`src/rtl/m_data_arbiter_pkg.sv`:
```
// Shared constants and types for the gigex data-stream arbiter.
package m_data_arbiter_pkg;

   // Number of frontend modules feeding the gigex data stream
   localparam int NMODULES  = 4;
   // Data word width
   localparam int LENGTH    = 128;
   // Default words per grant before the grant rotates
   localparam int MAX_BURST = 16;
   // Width of a module index
   localparam int SRC_W     = $clog2(NMODULES);
   // Width of the per-grant word counter (MAX_BURST is at most 255)
   localparam int BURST_W   = 8;

   // Flag bit positions inside a data word
   localparam int SGL_FLAG_OFS = LENGTH - 1;
   localparam int CMD_FLAG_OFS = LENGTH - 2;

   typedef enum logic {
      IDLE  = 1'b0,
      GRANT = 1'b1
   } arb_state_e;

   // Index following idx, wrapping n-1 back to 0
   function automatic int wrap_inc(input int idx, input int n);
      return (idx + 1 >= n) ? 0 : idx + 1;
   endfunction

endpackage

```
`src/rtl/m_data_arbiter_rr_picker.sv`:
```
// Round-robin search: first set bit of req at or above ptr, wrapping to 0.
module m_data_arbiter_rr_picker
   import m_data_arbiter_pkg::*;
#(
   parameter int N     = NMODULES,
   parameter int IDX_W = SRC_W
) (
   input  logic [N-1:0]     req_i,
   input  logic [IDX_W-1:0] ptr_i,
   output logic             found_o,
   output logic [IDX_W-1:0] idx_o
);

   // rot[k] is the request of module (ptr + k) mod N
   logic [N-1:0]     rot;
   logic [IDX_W-1:0] cand_idx [N];

   genvar gi;
   generate
      for (gi = 0; gi < N; gi++) begin : g_rot
         logic [IDX_W:0] sum;
         // ptr < N and gi < N, so a single subtraction completes the modulo
         assign sum          = {1'b0, ptr_i} + (IDX_W+1)'(gi);
         assign cand_idx[gi] = (sum >= (IDX_W+1)'(N)) ? IDX_W'(sum - (IDX_W+1)'(N))
                                                       : IDX_W'(sum);
         assign rot[gi]      = req_i[cand_idx[gi]];
      end
   endgenerate

   // Lowest rotated position wins; scanning downward lets it overwrite higher ones
   always_comb begin
      found_o = 1'b0;
      idx_o   = '0;
      for (int k = N - 1; k >= 0; k--) begin
         if (rot[k]) begin
            found_o = 1'b1;
            idx_o   = cand_idx[k];
         end
      end
   end

endmodule

```
`src/rtl/m_data_arbiter.sv`:
```
// Round-robin arbiter sharing the gigex data stream between the per-module rx fifos.
// Holds a grant for at most MAX_BURST words and registers the outgoing word.
module m_data_arbiter #(
   parameter int  NMODULES  = m_data_arbiter_pkg::NMODULES,
   parameter int  LENGTH    = m_data_arbiter_pkg::LENGTH,
   parameter int  MAX_BURST = m_data_arbiter_pkg::MAX_BURST,
   localparam int SRC_W     = $clog2(NMODULES)
) (
   input  logic                       clk,
   input  logic                       rst_n,
   input  logic [NMODULES-1:0]        en_mask_i,
   input  logic [NMODULES-1:0]        in_valid_i,
   output logic [NMODULES-1:0]        in_ready_o,
   input  logic [NMODULES*LENGTH-1:0] in_data_i,
   output logic                       out_valid_o,
   input  logic                       out_ready_i,
   output logic [LENGTH-1:0]          out_data_o,
   output logic [SRC_W-1:0]           out_src_o,
   output logic                       busy_o
);

   import m_data_arbiter_pkg::*;

   localparam logic [BURST_W-1:0] BURST_LAST = BURST_W'(MAX_BURST - 1);
   localparam logic [SRC_W-1:0]   SRC_LAST   = SRC_W'(NMODULES - 1);

   arb_state_e          state_q, state_d;
   logic [SRC_W-1:0]    ptr_q, ptr_d;
   logic [SRC_W-1:0]    sel_q, sel_d;
   logic [BURST_W-1:0]  burst_q, burst_d;
   logic                out_valid_q, out_valid_d;
   logic [LENGTH-1:0]   out_data_q, out_data_d;
   logic [SRC_W-1:0]    out_src_q, out_src_d;

   logic [NMODULES-1:0] req;
   logic                pick_found;
   logic [SRC_W-1:0]    pick_idx;
   logic                sel_ok;
   logic                load;
   logic                xfer;
   logic [SRC_W-1:0]    sel_next;
   logic [LENGTH-1:0]   in_word [NMODULES];

   genvar gi;
   generate
      for (gi = 0; gi < NMODULES; gi++) begin : g_word
         assign in_word[gi] = in_data_i[gi*LENGTH +: LENGTH];
      end
   endgenerate

   assign req      = in_valid_i & en_mask_i;
   assign sel_ok   = in_valid_i[sel_q] & en_mask_i[sel_q];
   // Output register can take a word when empty or being drained this cycle
   assign load     = ~out_valid_q | out_ready_i;
   assign xfer     = (state_q == GRANT) & load & sel_ok;
   assign sel_next = (sel_q == SRC_LAST) ? '0 : sel_q + SRC_W'(1);

   m_data_arbiter_rr_picker #(
      .N     (NMODULES),
      .IDX_W (SRC_W)
   ) u_picker (
      .req_i   (req),
      .ptr_i   (ptr_q),
      .found_o (pick_found),
      .idx_o   (pick_idx)
   );

   // Pop strobe goes only to the granted module, only on a transfer
   always_comb begin
      in_ready_o = '0;
      if (xfer) begin
         in_ready_o[sel_q] = 1'b1;
      end
   end

   // Grant FSM: pick in IDLE, stream in GRANT until burst limit or the grantee drops
   always_comb begin
      state_d = state_q;
      ptr_d   = ptr_q;
      sel_d   = sel_q;
      burst_d = burst_q;
      case (state_q)
         IDLE: begin
            if (pick_found) begin
               sel_d   = pick_idx;
               burst_d = '0;
               state_d = GRANT;
            end
         end
         GRANT: begin
            if (xfer) begin
               burst_d = burst_q + BURST_W'(1);
               if (burst_q == BURST_LAST) begin
                  state_d = IDLE;
                  ptr_d   = sel_next;
               end
            end else if (!sel_ok) begin
               state_d = IDLE;
               ptr_d   = sel_next;
            end
         end
         default: begin
            state_d = IDLE;
         end
      endcase
   end

   // Output register: load on transfer, clear valid once the word is taken
   always_comb begin
      out_valid_d = out_valid_q;
      out_data_d  = out_data_q;
      out_src_d   = out_src_q;
      if (xfer) begin
         out_valid_d = 1'b1;
         out_data_d  = in_word[sel_q];
         out_src_d   = sel_q;
      end else if (out_valid_q && out_ready_i) begin
         out_valid_d = 1'b0;
      end
   end

   // State registers; reset discards any word held for gigex
   always_ff @(posedge clk or negedge rst_n) begin
      if (!rst_n) begin
         state_q     <= IDLE;
         ptr_q       <= '0;
         sel_q       <= '0;
         burst_q     <= '0;
         out_valid_q <= 1'b0;
         out_data_q  <= '0;
         out_src_q   <= '0;
      end else begin
         state_q     <= state_d;
         ptr_q       <= ptr_d;
         sel_q       <= sel_d;
         burst_q     <= burst_d;
         out_valid_q <= out_valid_d;
         out_data_q  <= out_data_d;
         out_src_q   <= out_src_d;
      end
   end

   assign out_valid_o = out_valid_q;
   assign out_data_o  = out_data_q;
   assign out_src_o   = out_src_q;
   assign busy_o      = (state_q == GRANT);

endmodule
```
`config.mk`:
```
export PLATFORM = asap7
export DESIGN_NAME = m_data_arbiter
export DESIGN_NICKNAME = d
export VERILOG_FILES = /design/src/rtl/m_data_arbiter_pkg.sv /design/src/rtl/m_data_arbiter_rr_picker.sv /design/src/rtl/m_data_arbiter.sv
export SDC_FILE = /design/constraint.sdc
export NUM_CORES = 1
export LEC_CHECK = 0
export BUFFER_PORTS_ARGS = -buffer_cell BUFx4_ASAP7_75t_R
export CAP_MARGIN = 10
export CORE_AREA = 1 1 21.7 21.9
export CORNER = BC
export CTS_CLUSTER_DIAMETER = 30
export CTS_CLUSTER_SIZE = 24
export DETAILED_ROUTE_END_ITERATION = 10
export DIE_AREA = 0 0 22.7 22.9
export PLACE_DENSITY = 0.68
export SETUP_SLACK_MARGIN = 20.0
export SYNTH_ARGS = -nofsm -noshare
export SYNTH_HDL_FRONTEND = slang
export SYNTH_SLANG_ARGS = --single-unit
```
`constraint.sdc`:
```
# times in ps, capacitances in fF
create_clock -name clk -period 230 [get_ports clk]
set_clock_uncertainty 5 [all_clocks]
set_input_delay 34.5 -clock clk [delete_from_list [all_inputs] [get_ports clk]]
set_output_delay 34.5 -clock clk [all_outputs]
set_load 5 [all_outputs]
```
# After elaboration in Yosys (flattened, before gate mapping)
# Cells that the tools add are included.
[totals]
register_bits = 144
in_bits = 523
output_inout_bits = 136
wordCells = 91
[op_classes]
addsub = 9
n_lt_le_gt_ge = 11
eq_ne = 6
n_mux = 44
n_bitwise = 8
reduce_logical = 6
[op_table]
columns = ["cell", "count"]
rows = [
  ["$bmux W128 S2", 1],
  ["$mux W128", 2],
  ["$mux W2", 12],
  ["$mux W1", 17],
  ["$mux W8", 2],
  ["$pmux W8 S2", 1],
  ["$lt A2 B3 Y1 const B", 5],
  ["$bmux W1 S2", 6],
  ["$ge A3 B3 Y1 const B", 4],
  ["$add A8 B1 Y8 const B", 1],
  ["$eq A8 B4 Y1 const B", 1],
  ["$sub A2 B1 Y2 const B", 4],
  ["$add A2 B2 Y3 const B", 2],
  ["$ne A2 B1 Y1 const B", 3],
  ["$and A4 B4 Y4", 1],
  ["$mux W4", 1],
  ["$reduce_and A2 Y1", 2],
  ["$add A2 B1 Y3 const B", 1],
  ["$and A1 B1 Y1", 3],
  ["$ge A2 B3 Y1 const B", 1],
  ["$not A2 Y3", 1],
  ["$reduce_and A3 Y1", 1],
  ["$add A2 B1 Y2 const B", 1],
  ["$demux W1 S2", 1],
  ["other kinds (8)", 10],
]

# Logic depth before layout (Yosys ltp)
# Gate-level depths: netlist of the first run.
[logic_depth]
depth_word = 11
depth_mapped = 8
ltp_nobuf = 5

# Hierarchy
# A second synthesis of the first run with hierarchy kept.
[unflattened]
cells_unflattened = 1505
area_unflattened_um2 = 167.728
[modules_own_cells]
columns = ["module", "n_inst", "cells_per_inst", "area_each_um2", "seq_area_each_um2"]
rows = [
  ["m_data_arbiter", 1, 1490, 166.329, 54.588],
  ["m_data_arbiter_rr_picker", 1, 15, 1.400, 0.000],
]

# Worst setup path after synthesis of the first run
# OpenSTA, ideal clock, no wires.
[synth_path]
kind = "reg2out"
from = "register sel_q[0]"
to = "output in_ready_o[0]"
t_arrival_ps = 194.2
required_time_ps = 190.5
path_slack_ps = -3.7
stages_incl_launch_ff = 8
path_buffers = 3
cell_sequence = "DFFASRHQNx1 BUFx6f AND3x1 AOI211x1 NOR3x1 BUFx3 BUFx2 AND3x1"
[synth_between]
elab_chain_cells = 5
elab_cells_between_ends = 12
classes_between = "2 x order compare; 7 x mux; 2 x bitwise; 1 x reduce/logical"
[synth_lines]
columns = ["element", "line", "text"]
rows = [
  ["start, declared", "m_data_arbiter.sv:29", "logic [SRC_W-1:0] sel_q, sel_d;"],
  ["start signal, assigned", "m_data_arbiter.sv:135", "sel_q <= sel_d;"],
  ["$lt A2 B3 Y1 (implied by the code) (tied with other cells)", "m_data_arbiter.sv:72", "in_ready_o[sel_q] = 1'b1;"],
  ["$logic_and A1 B1 Y1 (implied by the code) or $mux W1 (tied branches)", "m_data_arbiter.sv:72, m_data_arbiter.sv:52", ""],
  ["$mux W1 (implied by the code) or $and A1 B1 Y1 (tied branches)", "m_data_arbiter.sv:72, m_data_arbiter.sv:52", ""],
  ["$demux W1 S2 or $and A1 B1 Y1 (tied branches)", "m_data_arbiter.sv:72, m_data_arbiter.sv:55", ""],
  ["$mux W4 (*)", "m_data_arbiter.sv:71", "if (xfer) begin"],
  ["end, declared", "m_data_arbiter.sv:13", "output logic [NMODULES-1:0] in_ready_o,"],
]
# Every way passes the cells marked *; elsewhere a longest branch is shown, timed or not. The select of a mux whose other input is x is not followed.

# Worst setup path in the final report of the first run
[layout_path]
from = "register sel_q[0]"
to = "output in_ready_o[2]"
# Same word-level chain as after synthesis.

==> results of run 1 <==
[cells in the final DEF, fill, tap and decap left out, types with 6 or more instances in the layout]
cell type,n
BUFx4,656
AO21x1,391
AND2x2,253
DFFASRHQNx1,144
TIEHIx1,144
INVx1,138
OA211x2,134
OR2x2,132
BUFx6f,41
BUFx12f,33
BUFx3,31
BUFx10,17
OA21x2,10
AND2x4,9
AND3x1,8
OAI21x1,8
OR3x1,7
INVx3,6
[sequential cells by signal (all words and copies together) (netlist names)]
register,count
burst_q,8
busy_o,1
out_data_o,128
out_src_o,2
out_valid_o,1
ptr_q,2
sel_q,2
[cell families (layout without fill, tap and decap cells)]
| logic type | Yosys count | in the layout | synth area share (%) |
|---|---|---|---|
| compound gates | 549 | 549 | 32.8 |
| xor+xnor | 2 | 2 | 0.200 |
| buf+inv | 259 | 942 | 9.44 |
| flops | 144 | 144 | 34.0 |
| other cells | 1 | 144 | 0.0273 |
| simple gates | 428 | 428 | 23.5 |
[worst max path at each step]
stage               startpoint              end  depth (start not counted)
finish                sel_q[0]    in_ready_o[2]                          6
global route          sel_q[0]    in_ready_o[0]                          6
floorplan             sel_q[0]    in_ready_o[0]                          7
global placement      sel_q[0]    out_data_o[2]                          6
CTS                   sel_q[0]    in_ready_o[3]                          6
detailed placement    sel_q[0]  out_data_o[118]                          7
[cell type report]
class	count	area (µm²)	share of cell area, %
inverter	141	6.27	2.46
timing repair buffer	770	86.7	34.0
tap	154	4.49	1.76
sequential	144	54.6	21.4
clock inverter	8	0.627	0.246
clock buffer	23	4.43	1.74
multi-input combinational	979	91.7	35.9
tie	144	6.30	2.47
[stage by stage]
step	setup WS, ps	cell area [µm²]	TNS, ps	cells	total power [W]
after global placement	-14.8	237	-692	2270	0.00790
after CTS	-35.9	253	-2243	2354	0.00959
after floorplan	5.94	167	0	1526	0.00627
final	-38.0	255	-3587	2363	0.00974
after detailed placement	-11.9	237	-1053	2270	0.00793
after global routing	-47.1	255	-4364	2363	0.0100
[what timing repair did]
item,in CTS,in global routing
setup buffers,27,6
hold endpoints to repair,39,0
gates resized for setup,113,22
hold buffers,3,0
pin swaps,99,49
cloned,23,3
setup endpoints to repair,142,146
[routing by layer]
metal	vias up	share of wire (%)	global-route usage (%)
M4	540	15	7.88
M6	0	0	0
M5	2	11	9.70
M2	8645	31	30.2
M7	-	0	0
M3	1514	42	25.9
M1	6100	-	-
[worst max-delay path, stage by stage (launching register included)]
cell,delay (ps)
DFFASRHQNx1,46
BUFx3,20
INVx5,8
AOI211x1,26
NOR3x2,21
AND3x2,25
BUFx6f,14
[power by group]
group          internal, W  total, W  leakage [nW]  switching, W
clock             0.000551  0.000943          4.60      0.000392
sequential         0.00157   0.00172          16.3      0.000149
combinational      0.00386   0.00708           152       0.00322
==> metrics.md, run 1 <==
| Metric | Value |
|---|---|
| Worst hold margin | roughly 3.6 ps |
| Crit path launch type | flop |
| Endpoint of the worst hold path | out_valid_o |
| Distinct cells, synth | 26 |
| Worst reg2reg path endpoint | out_data_o[56] |
| Total routed wirelength | 6540 µm |
| Reg2Reg Setup Slack | -36 ps |
| Critical path class | flop to output port |
| GP Congestion | roughly 0.6 |
| WL per Instance | between 2 and 3 µm |
| Critical-path maximum fanout | 6 |
| Mapped cell area | about 160 µm² |
| Global-route wire length before repair | 9300 µm |
| Ys async rst share | between 90% and 100% |
| Antenna cells | 0 |
| Largest cells by area after synthesis | DFFASRHQNx1, AO21x1, AND2x2 |
| Share of cells above drive strength 1 | between 60% and 70% |
| Fin nets | about 2.7k |
| Gr ovfl total | 0 |
| Vias per inst | between 7 and 8 |
| Final Worst Setup Slack | -38.0 ps |
| Detail Route Antenna Nets | 0 |
| Worst-margin pin slew | approximately 250 ps |
| Critical Path RT | 191 ps |
| Post-synth top area cell | DFFASRHQNx1 |
| Root Driver | BUFx4 |
| Share of Yosys cell area claimed by the top area cell type | 34.0% |
| Hold path depth | 4 |
| # fillers | between 2k and 2.5k |
| Max_slew headroom | between 20% and 30% |
| M2 wire length | slightly above 2000 µm |
| Clock Path Buffers | 2 |
| RSZ-0062 raised after global routing | true |
| H-tree depth | 4 |
| Clock Latency Late Sink | around 64 ps |
| Clock Sinks | 144 |
| Min-delay src | out_ready_i |
| Largest net degree at the start of global routing | 133 |
| Critical Path AT | 228 ps |
| Number of port buffers | between 600 and 700 |
| Number of global-route vias before repair | 15.6k |
| Worst-path clk slew | approximately 13 ps |
| Core area | approximately 430 µm² |
| Site Rows | a little under 80 |
| Max-slew violation count | 0 |
| Die X | around 23 µm |
| Post-Synthesis Cells | between 1k and 1.5k |
| Num CTS Buffers | 17 |
| R2r worst-path depth | 4 |
| Seq/Total Area, Yosys | ~34% |
| Syn_area_per_cell | around 0.12 µm² |
| Yosys warning total | 1 |
| FF+latch count, synth | 144 |
| Layout area overhead | 58.9% |
| Period utilisation layout | 117% |
| Commonest cells in the netlist | AO21x1, AND2x2, DFFASRHQNx1 |
| Fin util | 59.5% |
| Starting Density | between 30% and 40% |
| I/O pin cnt | ~660 |
| # DRC | 0 |
| Top_reg_cell synth | DFFASRHQNx1 |
| Die area | 520 µm² |
| MaxCap Viol Count | 0 |
| Total track usage | 14.7% |
| CTS tree | built |
| Most frequent cell after synthesis | AO21x1 |
| Endpoints failing hold | 0 |
| Pleak | around 170 nW |
| WL M3 | around 2800 µm |
| Overall via count from detail_route | approximately 17k |
| Failing checks | setup timing |
| Period minus WS final | roughly 270 ps |
| Post-DP HPWL | a little over 5000 µm |
| CP Capture Type | output port |
| Setup Viol. Count Final | between 100 and 150 |
| Worst hold path type | input pin to flop |
| Max Clock Freq | approximately 3700 MHz |
| RR Startpoint | sel_q[1] |
| M4 wire len | approximately 1000 µm |
| Outcome | finished, violations left |
| Drt initial violations | about 340 |
| DRT Pass-1 Iters | 4 |
| Max IR drop VDD | 11.9 mV |
| Die Height | ~23 µm |
| Power density over the cells | between 30000 and 40000 nW/µm² |
No activity file was read; power rests on OpenSTA's default activity.
==> run 2, diff against run 1 <==
--- a/constraint.sdc
+++ b/constraint.sdc
@@ -4,3 +4,3 @@
 set_input_delay 34.5 -clock clk [delete_from_list [all_inputs] [get_ports clk]]
 set_output_delay 34.5 -clock clk [all_outputs]
-set_load 5 [all_outputs]
+set_load 0.5 [all_outputs]
==> run 2 against run 1 <==
Compared with the run above:
- the run still ends with setup timing unresolved
- final cell count rose by 0.30%
- combinational power is 12% lower
- via count shrank 0.85%
- non-clock buffer count grew 3
- global-route usage is 0.11 points lower
- clock power grew 3.1%
- hold slack improved by 1.8 ps
- power is 8.3% lower
- routed wire length fell by 0.95%
- die area unchanged
- sequential power about the same
==> metrics.md, run 2 (synthesized netlist as in run 1, its figures left out) <==
| Metric | Value |
|---|---|
| Total track usage | 14.6% (was 14.7%) |
| Antenna cells | 0 (unchanged) |
| Number of port buffers | 658 (unchanged) |
| Fin nets | 2726 (was 2720) |
| Max FFs per register | 128 (unchanged) |
| Period minus WS final | 269 ps (was 268 ps) |
| Switch Pwr | 0.00308 W (was 0.00376 W) |
| Final Worst Setup Slack | -39.1 ps (was -38.0 ps) |
| Critical-path maximum fanout | 5 (was 6) |
| H-tree depth | 4 (unchanged) |
| Crit path launch type | flop (unchanged) |
| Setup Viol. Count Final | 123 (was 142) |
| Failing checks | setup timing (unchanged) |
| Die area | 520 µm² (unchanged) |
| Outcome | finished, violations left (unchanged) |
| Post-DP HPWL | 4980 µm (was 5040 µm) |
| RSZ-0062 raised after global routing | true (unchanged) |
| Die Height | 22.9 µm (unchanged) |
| GP Congestion | 0.621 (was 0.613) |
| Bufs and invs on worst path | 4 (was 3) |
| CP Cell Sequence | BUFx6f -> INVx5 -> AOI211x1 -> NOR3x2 -> BUFx12f -> AND3x1 -> BUFx4f (was BUFx3 -> INVx5 -> AOI211x1 -> NOR3x2 -> AND3x2 -> BUFx6f) |
| Commonest non-fill, non-tap cell in the layout | BUFx4 (unchanged) |
| RR Startpoint | sel_q[0] (was sel_q[1]) |
| Core area | 429 µm² (unchanged) |
| Largest net degree at the start of global routing | 133 (unchanged) |
| CP Capture Type | output port (unchanged) |
| Worst reg2reg path endpoint | out_data_o[10] (was out_data_o[56]) |
| Die X | 22.7 µm (unchanged) |
| Critical Path RT | 191 ps (about the same) |
| Layout area overhead | 58.4% (was 58.9%) |
| Share of cells above drive strength 1 | 61.1% (was 61.2%) |
| Worst-margin pin slew | 226 ps (was 254 ps) |
| Placed cell area | 236 µm² (was 237 µm²) |
| Power share of the sequential group | 19.2% (was 17.6%) |
| Clock Path Buffers | 2 (unchanged) |
| Total routed wirelength | 6480 µm (was 6540 µm) |
| Max IR drop VDD | 13.2 mV (was 11.9 mV) |
| Commonest non-fill, non-tap cells in the layout | BUFx4, AO21x1, AND2x2 (unchanged) |
| MaxCap Viol Count | 0 (unchanged) |
| Root Driver | BUFx4 (unchanged) |
| Worst hold path type | input pin to flop (unchanged) |
| Multi-input logic area | 91.6 µm² (was 91.7 µm²) |
| Max_slew headroom | 29.2% (was 20.7%) |
| Internal power | 0.00585 W (was 0.00598 W) |
| Switching share of power | 34.4% (was 38.6%) |
| Global-route wire length before repair | 9290 µm (was 9300 µm) |
| Starting Density | 37.4% (unchanged) |
| DRT Pass-1 Iters | 4 (unchanged) |
| Detail Route Antenna Nets | 0 (unchanged) |
| Period utilisation layout | 117% (about the same) |
| Num CTS Buffers | 17 (unchanged) |
| Comb pwr share | 69.9% (was 72.7%) |
| Finished layout cell area | 254 µm² (was 255 µm²) |
| Crit path max-delay family | buffers and inverters (was simple AND/OR/NAND/NOR gates) |
| Seq. cell area | 54.6 µm² (unchanged) |
| Clock Sinks | 144 (unchanged) |
| Gr ovfl total | 0 (unchanged) |
| Endpoints failing hold | 0 (unchanged) |
| Setup_tns | -2739 ps (was -3587 ps) |
| # DRC | 0 (unchanged) |
| Power density over the cells | 35100 nW/µm² (was 38200 nW/µm²) |
| Critical Path AT | 230 ps (was 228 ps) |
| Site Rows | 77 (unchanged) |
| Max Clock Freq | 3720 MHz (was 3730 MHz) |
| I/O pin cnt | 659 (unchanged) |
| Reg2Reg Setup Slack | -32 ps (was -36 ps) |
| CTS tree | built (unchanged) |
| Clock network fraction of design power | 10.9% (was 9.7%) |
| Min-delay src | out_ready_i (unchanged) |
| Vias per inst | 7.03 (was 7.11) |
| Overall via count from detail_route | 16.7k (was 16.8k) |
| Max-slew violation count | 0 (unchanged) |
| Drt initial violations | 344 (was 337) |
| Clock Latency Late Sink | 62 ps (was 64 ps) |
| Slowest-stage cell, CP | DFFASRHQNx1 (unchanged) |
| Endpoint of the worst hold path | out_valid_o (unchanged) |
| Hold path depth | 4 (unchanged) |
| Worst-path clk slew | 12 ps (was 13 ps) |
| Critical path class | flop to output port (unchanged) |
| WL per Instance | 2.73 µm (was 2.77 µm) |
| Pleak | 170 nW (was 173 nW) |
| R2r worst-path depth | 12 (was 4) |
| Number of global-route vias before repair | 15.9k (was 15.6k) |
| # fillers | 2401 (was 2423) |
| Slowest Stage Delay on Critical Path | 48 ps (was 46 ps) |
[run 2: changes by cell type in the layout (fill, tap and decap cells not counted), moves of 3 or more]
| cell | change |
|---|---|
| BUFx4f | +7 |
| AND2x2 | +4 |
| AND2x4 | -4 |
| AND3x1 | +4 |
| AND3x2 | -3 |
| BUFx24 | -3 |
| BUFx6f | -3 |
| BUFx8 | -3 |
| INVx3 | -3 |
| INVx5 | +3 |
[run 2: timing repair]
item	CTS	global route
pin swaps	94	20
setup buffers	30	5
cloned	28	0
endpoints found under the hold margin	36	0
gates resized for setup	128	15
hold buffers	3	0
setup endpoints to repair	143	146
[run 2: power by group through the flow]
stage | clock [W] | combinational (W) | sequential (W)
2_1_floorplan | 0 | 0.00387 | 0.00171
6_report | 0.000972 | 0.00624 | 0.00172
3_3_place_gp | 0 | 0.00540 | 0.00173
3_5_place_dp | 0 | 0.00543 | 0.00174
5_1_grt | 0.00101 | 0.00648 | 0.00174
4_1_cts | 0.000980 | 0.00618 | 0.00172
[run 2: worst max path at each step]
stage | from | end | slack [ps] | cells past startpoint
5_1_grt | sel_q[0] | in_ready_o[3] | -48 | 7
4_1_cts | sel_q[0] | in_ready_o[2] | -43 | 7
2_1_floorplan | sel_q[0] | in_ready_o[0] | 15 | 7
3_3_place_gp | sel_q[0] | out_data_o[10] | -5 | 7
6_report | sel_q[0] | in_ready_o[2] | -39 | 7
3_5_place_dp | sel_q[0] | out_data_o[10] | -8 | 7
[run 2: stage by stage]
step | cells | worst slack [ps] | total power (W) | hold slack, ps | utilization, %
after floorplan | 1526 | 15.5 | 0.00558 | 12.6 | -
final | 2370 | -39.1 | 0.00893 | 5.36 | 59.3
after detailed placement | 2272 | -7.54 | 0.00717 | 38.8 | 55.0
after CTS | 2365 | -43.2 | 0.00888 | 1.61 | 59.0
after global placement | 2272 | -5.11 | 0.00713 | 38.1 | 55.0
after global routing | 2370 | -47.7 | 0.00923 | 1.46 | 59.3
[run 2: metal layers]
layer	global-route usage, %	routed length [µm]
M2	30.2	2050
M3	26.4	2820
M4	7.00	907
M5	9.31	700
M6	0	0
M7	0	0
[run 2: cell type report]
cell class | count | share of cell area (%)
sequential | 144 | 21.5
inverter | 141 | 2.46
timing repair buffer | 773 | 33.7
tap | 154 | 1.77
clock buffer | 23 | 1.75
clock inverter | 9 | 0.407
tie | 144 | 2.48
multi-input combinational | 982 | 36.0
[run 2: worst min-delay path, cell delays in order]
cell    delay [ps]
BUFx2           11
BUFx4           17
NOR2x1           7
OR2x2           16
==> run 3, diff against run 2 <==
PLACE_DENSITY = 0.72   (was 0.68)
==> run 3 against run 2 <==
Compared with the run above:
- the flow still finishes with violations (setup timing)
- worst setup slack worse by 6.2 ps
- core utilization down 0.99 points
- flip-flop and latch count stayed put
- critical path type is now flop to flop
- clock-buffer cell count shrank 2
- combinational power down 3%
- critical endpoint is now out_data_o[53]
- critical path depth shrank 2
- hold slack got worse by 0.88 ps
==> metrics.md, run 3 (synthesized netlist as in run 1, its figures left out) <==
| Metric | Value |
|---|---|
| Starting Density | 37.4% (unchanged) |
| WL per Instance | 2.69 µm (was 2.73 µm) |
| Post-DP HPWL | 4920 µm (was 4980 µm) |
| Max_slew headroom | 18.2% (was 29.2%) |
| Fin nets | 2701 (was 2726) |
| Drt initial violations | 377 (was 344) |
| Clock Path Buffers | 2 (unchanged) |
| Internal power | 0.00570 W (was 0.00585 W) |
| Overall via count from detail_route | 16.3k (was 16.7k) |
| Clock network fraction of design power | 10.8% (was 10.9%) |
| Outcome | finished, violations left (unchanged) |
| Layout area overhead | 55.8% (was 58.4%) |
| Vias per inst | 6.97 (was 7.03) |
| CP Cell Sequence | BUFx3 -> BUFx24 -> OR2x2 -> OA211x2 -> AO21x1 (was BUFx6f -> INVx5 -> AOI211x1 -> NOR3x2 -> BUFx12f -> AND3x1 -> BUFx4f) |
| Setup Viol. Count Final | 142 (was 123) |
| CTS tree | built (unchanged) |
| Switching share of power | 34.4% (about the same) |
| Commonest non-fill, non-tap cell in the layout | BUFx4 (unchanged) |
| Critical-path maximum fanout | 131 (was 5) |
| Gr ovfl total | 0 (unchanged) |
| Site Rows | 77 (unchanged) |
| Power share of the sequential group | 19.7% (was 19.2%) |
| Comb pwr share | 69.5% (was 69.9%) |
| Worst reg2reg path endpoint | out_data_o[53] (was out_data_o[10]) |
| Die Height | 22.9 µm (unchanged) |
| CP Capture Type | flop (was output port) |
| Number of global-route vias before repair | 15.6k (was 15.9k) |
| Crit path launch type | flop (unchanged) |
| Global-route wire length before repair | 9000 µm (was 9290 µm) |
| Endpoint of the worst hold path | out_valid_o (unchanged) |
| Critical path depth | 5 (was 7) |
| Max IR drop VDD | 13.0 mV (was 13.2 mV) |
| Reg2Reg Setup Slack | -45 ps (was -32 ps) |
| Period utilisation layout | 120% (was 117%) |
| GP Congestion | 0.622 (was 0.621) |
| Switch Pwr | 0.00299 W (was 0.00308 W) |
| Die X | 22.7 µm (unchanged) |
| Fin util | 58.3% (was 59.3%) |
| Commonest non-fill, non-tap cells in the layout | BUFx4, AO21x1, AND2x2 (unchanged) |
| Final Worst Setup Slack | -45.3 ps (was -39.1 ps) |
| I/O pin cnt | 659 (unchanged) |
| Total routed wirelength | 6290 µm (was 6480 µm) |
| Worst hold margin | 4.49 ps (was 5.36 ps) |
| Pleak | 166 nW (was 170 nW) |
| Min-delay src | out_ready_i (unchanged) |
| Bufs and invs on worst path | 2 (was 4) |
| Power density over the cells | 34800 nW/µm² (was 35100 nW/µm²) |
| Critical Path AT | 327 ps (was 230 ps) |
| RSZ-0062 raised after global routing | true (unchanged) |
| Hold path depth | 4 (unchanged) |
| Max FFs per register | 128 (unchanged) |
| Largest net degree at the start of global routing | 133 (unchanged) |
| Critical path class | flop to flop (was flop to output port) |
| Non-filler cells, final | 2344 (was 2370) |
| Core area | 429 µm² (unchanged) |
| Max Clock Freq | 3630 MHz (was 3720 MHz) |
| Tot Pwr | 0.00869 W (was 0.00893 W) |
| # DRC | 0 (unchanged) |
| Period minus WS final | 275 ps (was 269 ps) |
| Number of port buffers | 658 (unchanged) |
| Antenna cells | 0 (unchanged) |
| Clock Sinks | 144 (unchanged) |
| Worst-margin pin slew | 262 ps (was 226 ps) |
| Slowest Stage Delay on Critical Path | 48 ps (about the same) |
| Root Driver | BUFx4 (unchanged) |
| Worst hold path type | input pin to flop (unchanged) |
| Share of cells above drive strength 1 | 60.6% (was 61.1%) |
| Max-slew violation count | 0 (unchanged) |
| Endpoints failing hold | 0 (unchanged) |
| H-tree depth | 4 (unchanged) |
| R2r worst-path depth | 5 (was 12) |
| Slowest-stage cell, CP | DFFASRHQNx1 (unchanged) |
| Worst-path clk slew | 12 ps (about the same) |
| Die area | 520 µm² (unchanged) |
| Critical Path RT | 282 ps (was 191 ps) |
| Clock Latency Late Sink | 63 ps (was 62 ps) |
| Total track usage | 14.1% (was 14.6%) |
| Detail Route Antenna Nets | 0 (unchanged) |
| DRT Pass-1 Iters | 5 (was 4) |
| Crit path max-delay family | flip-flops (was buffers and inverters) |
| Num CTS Buffers | 17 (unchanged) |
| Placed insts | 2266 (was 2272) |
| Failing checks | setup timing (unchanged) |
| MaxCap Viol Count | 0 (unchanged) |
| RR Startpoint | sel_q[1] (was sel_q[0]) |
-- run 3: cell count changes in the layout (fill, tap and decap cells not counted), sizes merged --
cell | previous run | this run
BUF | 796 | 771
OR3 | 11 | 9
INV | 149 | 150
-- run 3: layout make-up --
| type | count | area (µm²) |
|---|---|---|
| Clock inverter | 10 | 1.12 |
| Clock buffer | 21 | 4.08 |
| Sequential cell | 144 | 54.6 |
| Tie cell | 144 | 6.30 |
| Fill cell | 2338 | 179 |
| Tap cell | 154 | 4.49 |
| Timing Repair Buffer | 750 | 81.9 |
| Inverter | 141 | 6.25 |
| Multi-Input combinational cell | 980 | 91.3 |
-- run 3: power groups by stage --
stage,combinational (W),clock (W),sequential [W]
after floorplan,0.00387,0,0.00171
after global placement,0.00540,0,0.00173
after CTS,0.00585,0.000946,0.00171
final,0.00604,0.000938,0.00171
after detailed placement,0.00542,0,0.00173
after global routing,0.00626,0.000976,0.00173
-- run 3: repair_timing --
| action | 4_1_cts | 5_1_grt |
|---|---|---|
| pin swaps | 44 | 24 |
| endpoints found under the hold margin | 34 | 0 |
| hold buffers | 3 | 0 |
| cloned | 13 | 7 |
| setup endpoints to repair | 141 | 146 |
| setup buffers | 17 | 7 |
| gates resized for setup | 73 | 24 |
-- run 3: worst reg2reg max path, stage delays in order (launching register included) --
cell         delay [ps]
DFFASRHQNx1          48
BUFx3                21
BUFx24               26
OR2x2               125
OA211x2              28
AO21x1               16
-- run 3: how the worst max path moves through the flow --
stage	from	to	slack (ps)
2_1_floorplan	sel_q[0]	in_ready_o[0]	15
5_1_grt	sel_q[0]	in_ready_o[0]	-45
3_3_place_gp	sel_q[0]	out_data_o[42]	1
3_5_place_dp	sel_q[0]	out_data_o[10]	-4
4_1_cts	sel_q[0]	in_ready_o[0]	-41
6_report	sel_q[1]	out_data_o[53]	-45
-- run 3: layer usage --
metal / share of wire (%) / track usage [%] / up-vias / wire (µm)
M1: - / - / 6064 / -
M2: 30 / 27.9 / 8304 / 1900
M3: 43 / 25.1 / 1444 / 2690
M4: 17 / 8.83 / 502 / 1040
M5: 10 / 8.42 / 6 / 639
M6: 0.24 / 0.338 / 8 / 15
M7: 0 / 0 / - / 0
-- run 3: through the flow --
stage               setup slack [ps]  setup TNS, ps  cell area, µm²
floorplan                       15.5              0             167
global placement               0.972              0             236
detailed placement             -3.73           -101             236
CTS                            -40.6          -1869             247
global route                   -45.0          -3574             250
finish                         -45.3          -3656             250
